[src/rtl/hub75_scan_ctrl.sv]
// hub75_scan_ctrl: scan/refresh controller for a 64x32 HUB75 panel with BCM output-enable timing.
// Optional macro HUB75_BRIGHTNESS_EN adds a global brightness input that trims each lit window.
module hub75_scan_ctrl #(
  parameter int COLS     = 64,
  parameter int ROW_BITS = 4,
  parameter int PLANES   = 4,
  parameter int BASE_ON  = 8
) (
  input  logic                clk,
  input  logic                rst,
  input  logic                en,
`ifdef HUB75_BRIGHTNESS_EN
  input  logic [7:0]          brightness,
`endif
  output logic [11:0]         pixel_addr,
  input  logic [23:0]         pixel_data,
  output logic                r1,
  output logic                g1,
  output logic                b1,
  output logic                r2,
  output logic                g2,
  output logic                b2,
  output logic                hub_clk,
  output logic                hub_lat,
  output logic                hub_oe_n,
  output logic [ROW_BITS-1:0] hub_row,
  output logic                busy,
  output logic                frame_done
);

  localparam int COL_W  = $clog2(COLS);
  localparam int PL_W   = (PLANES > 1) ? $clog2(PLANES) : 1;
  localparam int MAX_ON = BASE_ON << (PLANES - 1);
  localparam int CNT_W  = $clog2(MAX_ON + 1);

  typedef enum logic [2:0] {
    IDLE, FETCH_TOP, FETCH_BOT, SHIFT_LO, SHIFT_HI, BLANK, LATCH, DISPLAY
  } state_t;

  state_t              state, state_d;
  logic [COL_W-1:0]    col;
  logic [ROW_BITS-1:0] row;
  logic [PL_W-1:0]     plane;
  logic [CNT_W-1:0]    cnt;
  logic [23:0]         top_rgb, bot_rgb;

  logic [CNT_W-1:0]    disp_len;
  logic                disp_last, last_col, last_plane, last_row, frame_end, lit;
  logic [2:0]          bit_sel;

  assign disp_len   = CNT_W'(BASE_ON) << plane;
  assign disp_last  = (cnt == disp_len - 1'b1);
  assign last_col   = (col == COL_W'(COLS - 1));
  assign last_plane = (plane == PL_W'(PLANES - 1));
  assign last_row   = (row == {ROW_BITS{1'b1}});
  assign frame_end  = last_plane && last_row;
  assign bit_sel    = 3'(8 - PLANES) + 3'(plane);

`ifdef HUB75_BRIGHTNESS_EN
  logic [7:0]         bright_q;
  logic [CNT_W+7:0]   on_prod;
  logic [CNT_W-1:0]   on_thresh;
  assign on_prod   = (CNT_W+8)'(disp_len) * (CNT_W+8)'(bright_q);
  assign on_thresh = on_prod[CNT_W+7:8];
  assign lit       = (cnt < on_thresh);
`else
  assign lit = 1'b1;
`endif

  always_ff @(posedge clk) begin
    if (rst) state <= IDLE;
    else     state <= state_d;
  end

  // en is only consulted in IDLE and at the frame boundary, so a frame always completes.
  always_comb begin
    state_d = state;
    case (state)
      IDLE:      if (en) state_d = FETCH_TOP;
      FETCH_TOP: state_d = FETCH_BOT;
      FETCH_BOT: state_d = SHIFT_LO;
      SHIFT_LO:  state_d = SHIFT_HI;
      SHIFT_HI:  state_d = last_col ? BLANK : FETCH_TOP;
      BLANK:     state_d = LATCH;
      LATCH:     state_d = DISPLAY;
      DISPLAY:   if (disp_last) state_d = (frame_end && !en) ? IDLE : FETCH_TOP;
      default:   state_d = IDLE;
    endcase
  end

  always_ff @(posedge clk) begin
    if (rst) begin
      col     <= '0;
      row     <= '0;
      plane   <= '0;
      cnt     <= '0;
      top_rgb <= '0;
      bot_rgb <= '0;
      hub_row <= '0;
`ifdef HUB75_BRIGHTNESS_EN
      bright_q <= '0;
`endif
    end else begin
      case (state)
        FETCH_TOP: top_rgb <= pixel_data;
        FETCH_BOT: bot_rgb <= pixel_data;
        SHIFT_HI:  col <= last_col ? '0 : col + 1'b1;
        LATCH: begin
          hub_row <= row;
          cnt     <= '0;
`ifdef HUB75_BRIGHTNESS_EN
          bright_q <= brightness;
`endif
        end
        DISPLAY: begin
          cnt <= cnt + 1'b1;
          if (disp_last) begin
            if (last_plane) begin
              plane <= '0;
              row   <= row + 1'b1;
            end else begin
              plane <= plane + 1'b1;
            end
          end
        end
        default: ;
      endcase
    end
  end

  // Pixel request: pixel_addr is valid only in FETCH_TOP/FETCH_BOT and the generator must
  // return pixel_data combinationally in that same cycle; there is no stall path.
  always_comb begin
    pixel_addr = '0;
    {r1, g1, b1, r2, g2, b2} = '0;
    hub_clk    = 1'b0;
    hub_lat    = 1'b0;
    hub_oe_n   = 1'b1;
    frame_done = 1'b0;
    busy       = (state != IDLE);
    case (state)
      FETCH_TOP: pixel_addr = 12'({1'b0, row, col});
      FETCH_BOT: pixel_addr = 12'({1'b1, row, col});
      SHIFT_LO, SHIFT_HI: begin
        r1 = top_rgb[16 + 32'(bit_sel)];
        g1 = top_rgb[8 + 32'(bit_sel)];
        b1 = top_rgb[32'(bit_sel)];
        r2 = bot_rgb[16 + 32'(bit_sel)];
        g2 = bot_rgb[8 + 32'(bit_sel)];
        b2 = bot_rgb[32'(bit_sel)];
        hub_clk = (state == SHIFT_HI);
      end
      LATCH:   hub_lat = 1'b1;
      DISPLAY: begin
        hub_oe_n   = !lit;
        frame_done = disp_last && frame_end;
      end
      default: ;
    endcase
  end

endmodule

[config.mk]
export PLATFORM = ihp-sg13g2
export DESIGN_NAME = hub75_scan_ctrl
export DESIGN_NICKNAME = d
export VERILOG_FILES = /design/src/rtl/hub75_scan_ctrl.sv
export SDC_FILE = /design/constraint.sdc
export NUM_CORES = 1
export LEC_CHECK = 0
export BUFFER_PORTS_ARGS = -buffer_cell sg13g2_buf_2
export CAP_MARGIN = 10
export CORE_MARGIN = 20
export CORE_UTILIZATION = 45
export CTS_BUF_LIST = sg13g2_buf_4
export DETAILED_ROUTE_END_ITERATION = 12
export PLACE_DENSITY_LB_ADDON = 0.3
export SYNTH_ARGS = -nofsm -noshare
export SYNTH_HDL_FRONTEND = slang
export SYNTH_SLANG_ARGS = --single-unit
[constraint.sdc]
create_clock -name clk -period 3 [get_ports clk]
set_input_delay 0.6 -clock clk [delete_from_list [all_inputs] [get_ports clk]]
set_output_delay 0.6 -clock clk [all_outputs]
set_load 0.01 [all_outputs]
# Word-level counts from Yosys, hierarchy flattened
# Index checks and enable logic that the tools add are counted.
# W data, S select, Z words.
dict set report totals {
  input_bits 27
  out_inout_bits 27
  regBits 74
  elab_cells 75
}
dict set report op_classes {
  mux 31
  reduce_logical 11
  add_sub_neg 8
  eq_ne 13
  n_lt_le_gt_ge 3
  n_shift 1
}
# operator count
set ops {}
lappend ops {{$pmux W3 S8} 1}
lappend ops {{$pmux W11 S2} 1}
lappend ops {{$bmux W1 S5} 4}
lappend ops {{$mux W1} 17}
lappend ops {{$pmux W7 S2} 1}
lappend ops {{$eq A3 B3 Y1 const B} 4}
lappend ops {{$mux W3} 3}
lappend ops {{$add A7 B1 Y7 const B} 1}
lappend ops {{$eq A7 B7 Y1} 1}
lappend ops {{$shl A4 B2 Y7 const A} 1}
lappend ops {{$sub A7 B1 Y7 const B} 1}
lappend ops {{$add A5 B3 Y6 const A} 1}
lappend ops {{$add A6 B1 Y6 const B} 1}
lappend ops {{$bmux W1 S3} 2}
lappend ops {{$eq A3 B2 Y1 const B} 2}
lappend ops {{$eq A6 B6 Y1 const B} 1}
lappend ops {{$lt A3 B6 Y1 const B} 1}
lappend ops {{$lt A5 B6 Y1 const B} 1}
lappend ops {{$lt A6 B6 Y1 const B} 1}
lappend ops {{$mux W6} 1}
lappend ops {{$add A4 B3 Y5 const A} 1}
lappend ops {{$add A4 B1 Y4 const B} 1}
lappend ops {{$eq A4 B4 Y1 const B} 1}
lappend ops {{$ne A2 B2 Y1 const B} 2}
lappend ops {{other kinds (13)} 16}

# Depth between registers and ports, before layout
# Gate-level depths: netlist of the first run.
dict set report depth {
  ltp_word 6
  ltp_mapped 7
  ltp_nobuf 5
}

# Worst setup path after synthesis of the first run
# Ideal clock, no wire load.
dict set report synth_timing {
  kind {register to output}
  from {register state[2]}
  to {output frame_done}
  setup_slack_ns 1.521
  path_buffers 1
  stages_incl_launch_ff 5
  t_required_ns 2.400
  arrival_ns 0.879
  cell_sequence {dfrbpq_1 -> buf_8 -> nand3_1 -> nand3b_1 -> nor3_1}
}
dict set report synth_between {
  elab_chain_cells 2
}
# item line
set synth_rtl {}
lappend synth_rtl {{from (decl)} 40} ;# state_t state, state_d;
lappend synth_rtl {{from (signal assigned)} 72} ;# else state <= state_d;
lappend synth_rtl {{$eq A3 B3 Y1} 141} ;# case (state)
lappend synth_rtl {{$mux W1} 141}
lappend synth_rtl {{to (decl)} 28} ;# output logic frame_done
# Every way passes these cells.

# Worst setup path after layout of the first run
dict set report layout_timing {
  from {register state[0]}
  to {output frame_done}
}
# The elaborated chain is that of the path after synthesis.

==> results.yml, run 1 <==
outcome:
  status: "finished, final reports clean"
setup_path:
  startpoint_type: "flop"
  cp-end-kind: "output port"
  crit_required_ns: 2.40
  worstPathMaxFanout: 8
  cp.arrival_ns: 1.35
  crit_type: "reg -> out"
  rrSetupSlack_ns: 1.63
drt:
  avgRoutedWirePerCell_um: 21.4
  antenna_left: 0
  drt_iter0_drc: 148
  metal4WireLength_um: 223
  vias_per_cell: 5.41
  wl_um: 8760
  drc: 0
  dr.pass1.iters: 4
  num_vias: 2220
  dr_wl_metal3_um: 3390
  wirelength_metal2_um: 5140
synth:
  yosys-top-cells-area: "dfrbpq_1 50%, nand2_1 9.7%, a21oi_1 7.0%, mux4_1 4.6%, and2_1 3.9%"
  muxShareOfSynthArea: 0.0647
  yosys.area.top_type_share: 0.497
  synth-main-ff-cell: "dfrbpq_1"
  synthSimpleGateAreaFrac: 0.254
  synth_top_area_cell: "dfrbpq_1"
  synth_comb_area_leader: "simple AND/OR/NAND/NOR gates"
  synthesis.area_um2: 4930
  synth_area_per_cell_um2: 16.2
  synth_cell_types: 30
  ys_ff_latch: 50
  synth_xor_area_frac: 0.0235
  synthCells: 305
  seq_area_frac_synth: 0.497
  synth_compound_area_frac: 0.107
  yosysWarnings: 1
sta:
  post-route-period-util: 0.649
  slew_headroom: 0.867
  hold_viol_final: 0
  fmax_ghz: 0.514
  worst_pin_slew_ns: 0.334
  fin_crit_ns: 1.95
  hold_ws_ns: 0.303
  setup_viol: 0
  fanout_violations: 0
  fin_ws_ns: 1.05
  slew_viol_final: 0
  fin_skew_ns: 0.00679
  rsz0062_at_grt: "no"
  tns_ns: 0
floorplan:
  die_y_um: 145
  start_util: 0.482
  rows: 26
  ios: 54
  core_um2: 10200
  n_tap_cell: 0
  die_area_um2: 20900
  die-width_um: 145
placed_design:
  dpl_worst_slack_ns: 1.31
  hpwl_um: 6920
  finalWeightedCongestion: 0.524
  port_buffers: 40
final_layout:
  area_growth_pct: 17.0
  layout.nets: 433
  layout-drive-gt1-share: 0.124
  utilization: 0.564
  nFillCells: 577
  insertedDiodeCount: 0
cts:
  cts_inserted_buffers: 9
  ctsResizeCount: 0
  cts_setup_buffers: 0
  ctsHoldBuffers: 0
  cts_tree: "built"
  h-tree-depth: 3
  clock-sinks: 50
  cts-root-buf: "buf_4"
  clk_latency_ns: 0.24
  cts.reportedPaths.clkPinSlew_ns: 0.05
  cts_buffer_depth: 2
global_route:
  grt_pass1_vias: 2250
  grt_pass1_wl_um: 14000
  antenna_found_initial: 0
  grt_use_total: 0.0580
  grt_max_degree: 9
  globalRouteOverflowTotal: 0
min_path:
  min_path_type: "reg -> reg"
pwr:
  p_leak_nw: 297
  vdd.ir_drop.worst_mv: 4.15
  power_density_nw_per_um2: 223
flow_run:
  drv_cap: 0
flip-flops by register name, summed over array words and instances (netlist names):
register  flops
top_rgb      12
plane         2
hub_row       4
row           4
state         3
cnt           7
col           6
bot_rgb      12
stage by stage:
| stage | power (mW) | instance area, um2 | cells |
|---|---|---|---|
| global placement | 1.03 | 5610 | 395 |
| CTS | 1.29 | 5770 | 410 |
| floorplan | 1.00 | 5290 | 354 |
| finish | 1.28 | 5770 | 410 |
| detailed placement | 1.03 | 5610 | 395 |
| global route | 1.32 | 5770 | 410 |
cells in the final DEF, fill, tap and decap left out:
cell and n:
a21o_1 3, xor2_1 6, and4_1 1, mux2_1 5, nor2_1 18, nor2b_1 7, nor3_1 12, xnor2_1 2
or3_1 3, o21ai_1 13, nor4_1 5, dfrbpq_1 50, nor2_2 1, nand2_1 66, mux4_1 6, or4_1 2
nand4_1 4, a21oi_1 38, nand2b_1 1, nand3_1 5, tiehi 50, buf_4 9, and2_1 21, buf_1 21
buf_2 40, nor4_2 1, inv_1 16, nand3b_1 1, tielo 1, a221oi_1 2
layout make-up:
class,count,area (um2),area share
tie cells,51,370,0.0642
clock buffers,9,131,0.0226
repair buffers,61,515,0.0893
flip-flops and latches,50,2450,0.425
inverters,10,54.4,0.00943
clock inverters,6,32.7,0.00566
multi-input cells,223,2220,0.384
layer usage:
layer,GRT usage,vias to the layer above,part of all wire
Metal5,0,-,0
Metal1,-,1229,-
Metal4,0.000655,0,0.025
Metal3,0.0785,44,0.39
Metal2,0.164,947,0.59
final timing paths:
| path | depth (start not counted) | from | to |
|---|---|---|---|
| hold / removal | 2 | top_rgb[12]$_SDFFE_PP0P_ | top_rgb[12]$_SDFFE_PP0P_ |
| setup reg to reg | 7 | state[0]$_SDFFE_PP0P_ | bot_rgb[6]$_SDFFE_PP0P_ |
| hold reg to reg | 2 | top_rgb[12]$_SDFFE_PP0P_ | top_rgb[12]$_SDFFE_PP0P_ |
| setup / recovery | 4 | state[0]$_SDFFE_PP0P_ | frame_done |
where the power goes:
group | internal [mW] | switching [mW] | total (mW)
clock network | 0.117 | 0.151 | 0.268
registers | 0.926 | 0.0102 | 0.936
logic | 0.0273 | 0.0529 | 0.0803
total | 1.07 | 0.214 | 1.28
kinds of logic after synthesis:
logic type,after synthesis
buffers and inverters,30
xor gates and xnor gates,8
other,2
DFF,50
AOI/OAI and AO/OA,56
and+or+nand+nor,148
muxes,11
cells in the mapped netlist (3+ instances only):
library cell	number
a21o_1	3
mux2_1	5
and2_1	21
nand4_1	4
nor2b_1	7
inv_1	10
buf_8	3
nand2_1	66
o21ai_1	13
nand3_1	5
nor4_1	5
or3_1	3
a21oi_1	38
nor2_1	18
xor2_1	6
nor3_1	12
dfrbpq_1	50
buf_1	15
mux4_1	6
critical path, stage by stage, from the launching register on:
cell	delay (ns)
dfrbpq_1	0.29
nand3_1	0.24
nand3b_1	0.29
nor3_1	0.17
buf_2	0.12
No activity file was read; power rests on OpenSTA's default activity.
==> inputs of run 2 (changes only) <==
==> constraint.sdc (replaced) <==
create_clock -name clk -period 1.75 [get_ports clk]
set_input_delay 0.35 -clock clk [delete_from_list [all_inputs] [get_ports clk]]
set_output_delay 0.35 -clock clk [all_outputs]
set_load 0.01 [all_outputs]
==> run 2 against run 1 <==
Net effect: combinational power up 72%; critical path depth is the same; global-route usage shrank 0.14 points; count of clock-buffer cells in the layout did not move; routed wire length down 3.3%; critical path type unchanged; critical endpoint is now b1; largest power group unchanged.
==> results.yml, run 2 (synthesis results as in run 1) <==
outcome:
  status: "finished, final reports clean"
setup_path:
  cp-end-kind: "output port"
  r2r_cells: 5
  crit_required_ns: 1.40
  reg2reg_from: "plane[1]$_SDFFE_PP0P_"
  crit_type: "reg -> out"
  cp.arrival_ns: 1.24
  worstPathMaxFanout: 8
  r2r-end: "state[2]$_SDFFE_PP0P_"
  rrSetupSlack_ns: 0.44
  startpoint_type: "flop"
global_route:
  grt_max_degree: 9
  grt_use_total: 0.0566
  globalRouteOverflowTotal: 0
  grt_pass1_wl_um: 13800
  grt_pass1_vias: 2292
  antenna_found_initial: 0
cts:
  clk_latency_ns: 0.23
  cts.reportedPaths.clkPinSlew_ns: 0.05
  cts_tree: "built"
  cts_inserted_buffers: 9
  cts-root-buf: "buf_4"
  ctsResizeCount: 0
  clock-sinks: 50
  cts_buffer_depth: 2
  h-tree-depth: 3
  ctsHoldBuffers: 0
drt:
  drc: 0
  dr.pass1.iters: 4
  antenna_left: 0
  num_vias: 2244
  drt_iter0_drc: 101
  avgRoutedWirePerCell_um: 20.4
  wl_um: 8470
  vias_per_cell: 5.39
floorplan:
  die_area_um2: 20900
  die-width_um: 145
  core_um2: 10200
  die_y_um: 145
  n_tap_cell: 0
  ios: 54
  start_util: 0.482
  rows: 26
pwr:
  p_sw_frac: 0.161
  vdd.ir_drop.worst_mv: 14.0
  power_density_nw_per_um2: 376
  seq_power_share: 0.733
  clockPowerShare: 0.205
  p_int_mw: 1.84
  p_leak_nw: 294
  p_comb_frac: 0.063
  power_switching_mw: 0.353
min_path:
  holdPathEnd: "col[3]$_SDFFE_PP0P_"
  hold_depth: 2
  hp-start: "rst"
  min_path_type: "in -> reg"
sta:
  worst_pin_slew_ns: 0.375
  post-route-period-util: 0.907
  hold_viol_final: 0
  slew_viol_final: 0
  setup_viol: 0
  fin_skew_ns: 0.00452
  rsz0062_at_grt: "no"
  fmax_ghz: 0.630
  fin_crit_ns: 1.59
  slew_headroom: 0.850
  tns_ns: 0
  hold_ws_ns: 0.289
  fanout_violations: 0
final_layout:
  mostFrequentLayoutCell: "nand2_1"
  nFillCells: 590
  layout-drive-gt1-share: 0.125
  insertedDiodeCount: 0
  top_regs: "bot_rgb (12), top_rgb (12), cnt (7)"
  area_growth_pct: 17.9
  mostFrequentLayoutCells: "66 x nand2_1, 50 x dfrbpq_1, 50 x tiehi"
  layout.nets: 439
  utilization: 0.568
placed_design:
  port_buffers: 40
  hpwl_um: 6710
  finalWeightedCongestion: 0.524
flow_run:
  drv_cap: 0
run 2: how the worst max path moves through the flow:
stage	start	endpoint	slack (ns)	depth (start not counted)
5_1_grt	state[1]$_SDFFE_PP0P_	b1	0.03	4
2_1_floorplan	state[2]$_SDFFE_PP0P_	frame_done	0.52	4
6_report	state[1]$_SDFFE_PP0P_	b1	0.16	4
3_5_place_dp	state[0]$_SDFFE_PP0P_	frame_done	0.38	5
3_3_place_gp	state[0]$_SDFFE_PP0P_	frame_done	0.41	5
4_1_cts	state[0]$_SDFFE_PP0P_	frame_done	0.11	5
run 2: routing by layer:
| layer | vias up | routed length [um] | GRT usage |
|---|---|---|---|
| Metal1 | 1243 | - | - |
| Metal2 | 974 | 4900 | 0.150 |
| Metal3 | 27 | 3440 | 0.0846 |
| Metal4 | 0 | 133 | 0 |
| Metal5 | - | 0 | 0 |
run 2: layout make-up:
class                      instances  area [um2]  area share
clock inverter                     6        32.7     0.00562
inverter                          10        54.4     0.00936
tie                               51         370      0.0637
timing repair buffer              67         561      0.0964
clock buffer                       9         131      0.0225
sequential                        50        2450       0.421
multi-input combinational        223        2220       0.381
run 2: critical path: stages (launching register included):
cell and delay (ns):
dfrbpq_1 0.27, nand2_1 0.13, o21ai_1 0.34, and2_1 0.17, buf_2 0.09
run 2: per-stage QoR:
| stage | cells | instance area, um2 | setup WS (ns) | power, mW |
|---|---|---|---|---|
| 2_1_floorplan | 354 | 5290 | 0.521 | 1.72 |
| 3_3_place_gp | 399 | 5640 | 0.406 | 1.76 |
| 3_5_place_dp | 399 | 5640 | 0.379 | 1.76 |
| 4_1_cts | 414 | 5800 | 0.110 | 2.21 |
| 5_1_grt | 416 | 5820 | 0.0286 | 2.27 |
| 6_report | 416 | 5820 | 0.163 | 2.19 |
run 2: power by group through the flow:
stage / Sequential [mW] / Combinational (mW) / Clock (mW)
finish: 1.60 / 0.138 / 0.448
global route: 1.60 / 0.157 / 0.513
CTS: 1.60 / 0.137 / 0.469
detailed placement: 1.63 / 0.136 / 0
global placement: 1.62 / 0.134 / 0
floorplan: 1.62 / 0.105 / 0
run 2: repair_timing:
action | 4_1_cts | 5_1_grt
setup buffers | 0 | 2
endpoints found under the setup margin | 0 | 1
hold endpoints to repair | 0 | 0
==> inputs of run 3 (changes only) <==
--- a/config.mk
+++ b/config.mk
@@ -8,7 +8,7 @@
 export BUFFER_PORTS_ARGS = -buffer_cell sg13g2_buf_2
 export CAP_MARGIN = 10
 export CORE_MARGIN = 20
-export CORE_UTILIZATION = 45
+export CORE_UTILIZATION = 50
 export CTS_BUF_LIST = sg13g2_buf_4
 export DETAILED_ROUTE_END_ITERATION = 12
 export PLACE_DENSITY_LB_ADDON = 0.3
==> run 3 against run 2 <==
Net effect: routed wire length increased by 0.45%; count of clock-buffer cells in the layout is the same; setup slack worse by 0.017 ns; clock skew up 0.0027 ns; global-route usage up 0.45 points; critical endpoint is now r1.
==> results.yml, run 3 (synthesis results as in run 1) <==
outcome:
  status: "finished, final reports clean"
drt:
  vias_per_cell: 5.39
  avgRoutedWirePerCell_um: 20.6
  metal4WireLength_um: 79
  num_vias: 2225
  dr_wl_metal3_um: 3390
  antenna_left: 0
  wirelength_metal2_um: 5040
  dr.pass1.iters: 4
  wl_um: 8510
  drc: 0
  drt_iter0_drc: 120
setup_path:
  critical_path_depth: 4
  crit_type: "reg -> out"
  path_cells: "nand2_1 > o21ai_1 > and2_1 > buf_2"
  r2r-end: "plane[1]$_SDFFE_PP0P_"
  crit_family: "compound AO/OA/AOI/OAI gates"
  cp.arrival_ns: 1.25
  worstPathMaxFanout: 8
  critPathBufInv: 1
  r2r_cells: 5
  rrSetupSlack_ns: 0.43
  cp_slowest_cell: "o21ai_1"
  crit_required_ns: 1.40
  cp_slowest_stage_delay_ns: 0.34
  startpoint_type: "flop"
  reg2reg_from: "cnt[0]$_SDFFE_PP0P_"
  cp-end-kind: "output port"
final_layout:
  insertedDiodeCount: 0
  layout.nets: 436
  area_growth_pct: 17.4
  utilization: 0.620
  layout-drive-gt1-share: 0.126
  final_cells: 413
  mostFrequentLayoutCell: "nand2_1"
  top_regs: "bot_rgb (12), top_rgb (12), cnt (7)"
  mostFrequentLayoutCells: "66 x nand2_1, 50 x dfrbpq_1, 50 x tiehi"
cts:
  h-tree-depth: 3
  cts_inserted_buffers: 9
  clk_latency_ns: 0.23
  cts-root-buf: "buf_4"
  ctsResizeCount: 0
  cts.reportedPaths.clkPinSlew_ns: 0.05
  cts_buffer_depth: 2
  cts_setup_buffers: 0
  clock-sinks: 50
  cts_tree: "built"
  ctsHoldBuffers: 0
sta:
  tns_ns: 0
  setup_viol: 0
  fmax_ghz: 0.624
  slew_headroom: 0.850
  post-route-period-util: 0.916
  hold_viol_final: 0
  fin_crit_ns: 1.60
  worst_pin_slew_ns: 0.375
  rsz0062_at_grt: "no"
  fanout_violations: 0
  fin_skew_ns: 0.00722
  slew_viol_final: 0
placed_design:
  finalWeightedCongestion: 0.521
  hpwl_um: 6730
  dp_cells: 398
  port_buffers: 40
pwr:
  p_leak_nw: 245
  vdd.ir_drop.worst_mv: 4.98
  power_density_nw_per_um2: 378
floorplan:
  die-width_um: 139
  ios: 54
  n_tap_cell: 0
  core_um2: 9340
  start_util: 0.528
  die_area_um2: 19400
  die_y_um: 139
  rows: 25
global_route:
  antenna_found_initial: 0
  globalRouteOverflowTotal: 0
  grt_pass1_wl_um: 13600
  grt_use_total: 0.0611
  grt_max_degree: 9
  grt_pass1_vias: 2276
flow_run:
  drv_cap: 0
min_path:
  min_path_type: "in -> reg"
  hold_depth: 3
  hp-start: "pixel_data[20]"
  holdPathEnd: "bot_rgb[20]$_SDFFE_PP0P_"
[run 3: layout make-up]
cell class                      count  area [um2]
Clock buffer                        9         131
Inverter                           10        54.4
Fill cell                         498        3550
Multi-Input combinational cell    223        2220
Tie cell                           51         370
Sequential cell                    50        2450
Timing Repair Buffer               64         539
Clock inverter                      6        32.7
[run 3: worst max-delay path by stage]
| stage | from | endpoint | slack (ns) |
|---|---|---|---|
| final | state[0]$_SDFFE_PP0P_ | r1 | 0.15 |
| after global routing | state[0]$_SDFFE_PP0P_ | r1 | 0.02 |
| after CTS | state[1]$_SDFFE_PP0P_ | r1 | 0.11 |
| after detailed placement | state[0]$_SDFFE_PP0P_ | r1 | 0.38 |
| after global placement | state[0]$_SDFFE_PP0P_ | b1 | 0.42 |
| after floorplan | state[2]$_SDFFE_PP0P_ | frame_done | 0.52 |
[run 3: metrics by stage]
step | area [um2] | power (mW) | setup slack (ns) | hold slack, ns
4_1_cts | 5790 | 2.21 | 0.107 | 0.289
5_1_grt | 5790 | 2.26 | 0.0207 | 0.281
3_3_place_gp | 5630 | 1.76 | 0.423 | 0.288
2_1_floorplan | 5290 | 1.72 | 0.521 | 0.277
3_5_place_dp | 5630 | 1.76 | 0.377 | 0.291
6_report | 5790 | 2.19 | 0.146 | 0.296
[run 3: tightest hold or removal path, delay by kind of cell]
| family | cells | cell delay (ns) |
|---|---|---|
| buffers and inverters | 1 | 0.06 |
| AOI/OAI and AO/OA | 1 | 0.05 |
| and+or+nand+nor | 1 | 0.03 |
[run 3: power breakdown]
group / internal, mW / total [mW] / switching, mW
sequential: 1.59 / 1.60 / 0.0165
clock: 0.200 / 0.451 / 0.251
combinational: 0.0473 / 0.137 / 0.0900
[run 3: metal layers]
| layer | track usage | part of all wire | vias up |
|---|---|---|---|
| Metal3 | 0.0888 | 0.40 | 21 |
| Metal5 | 0 | 0 | - |
| Metal1 | - | - | 1240 |
| Metal2 | 0.165 | 0.59 | 964 |
| Metal4 | 0 | 0.0093 | 0 |
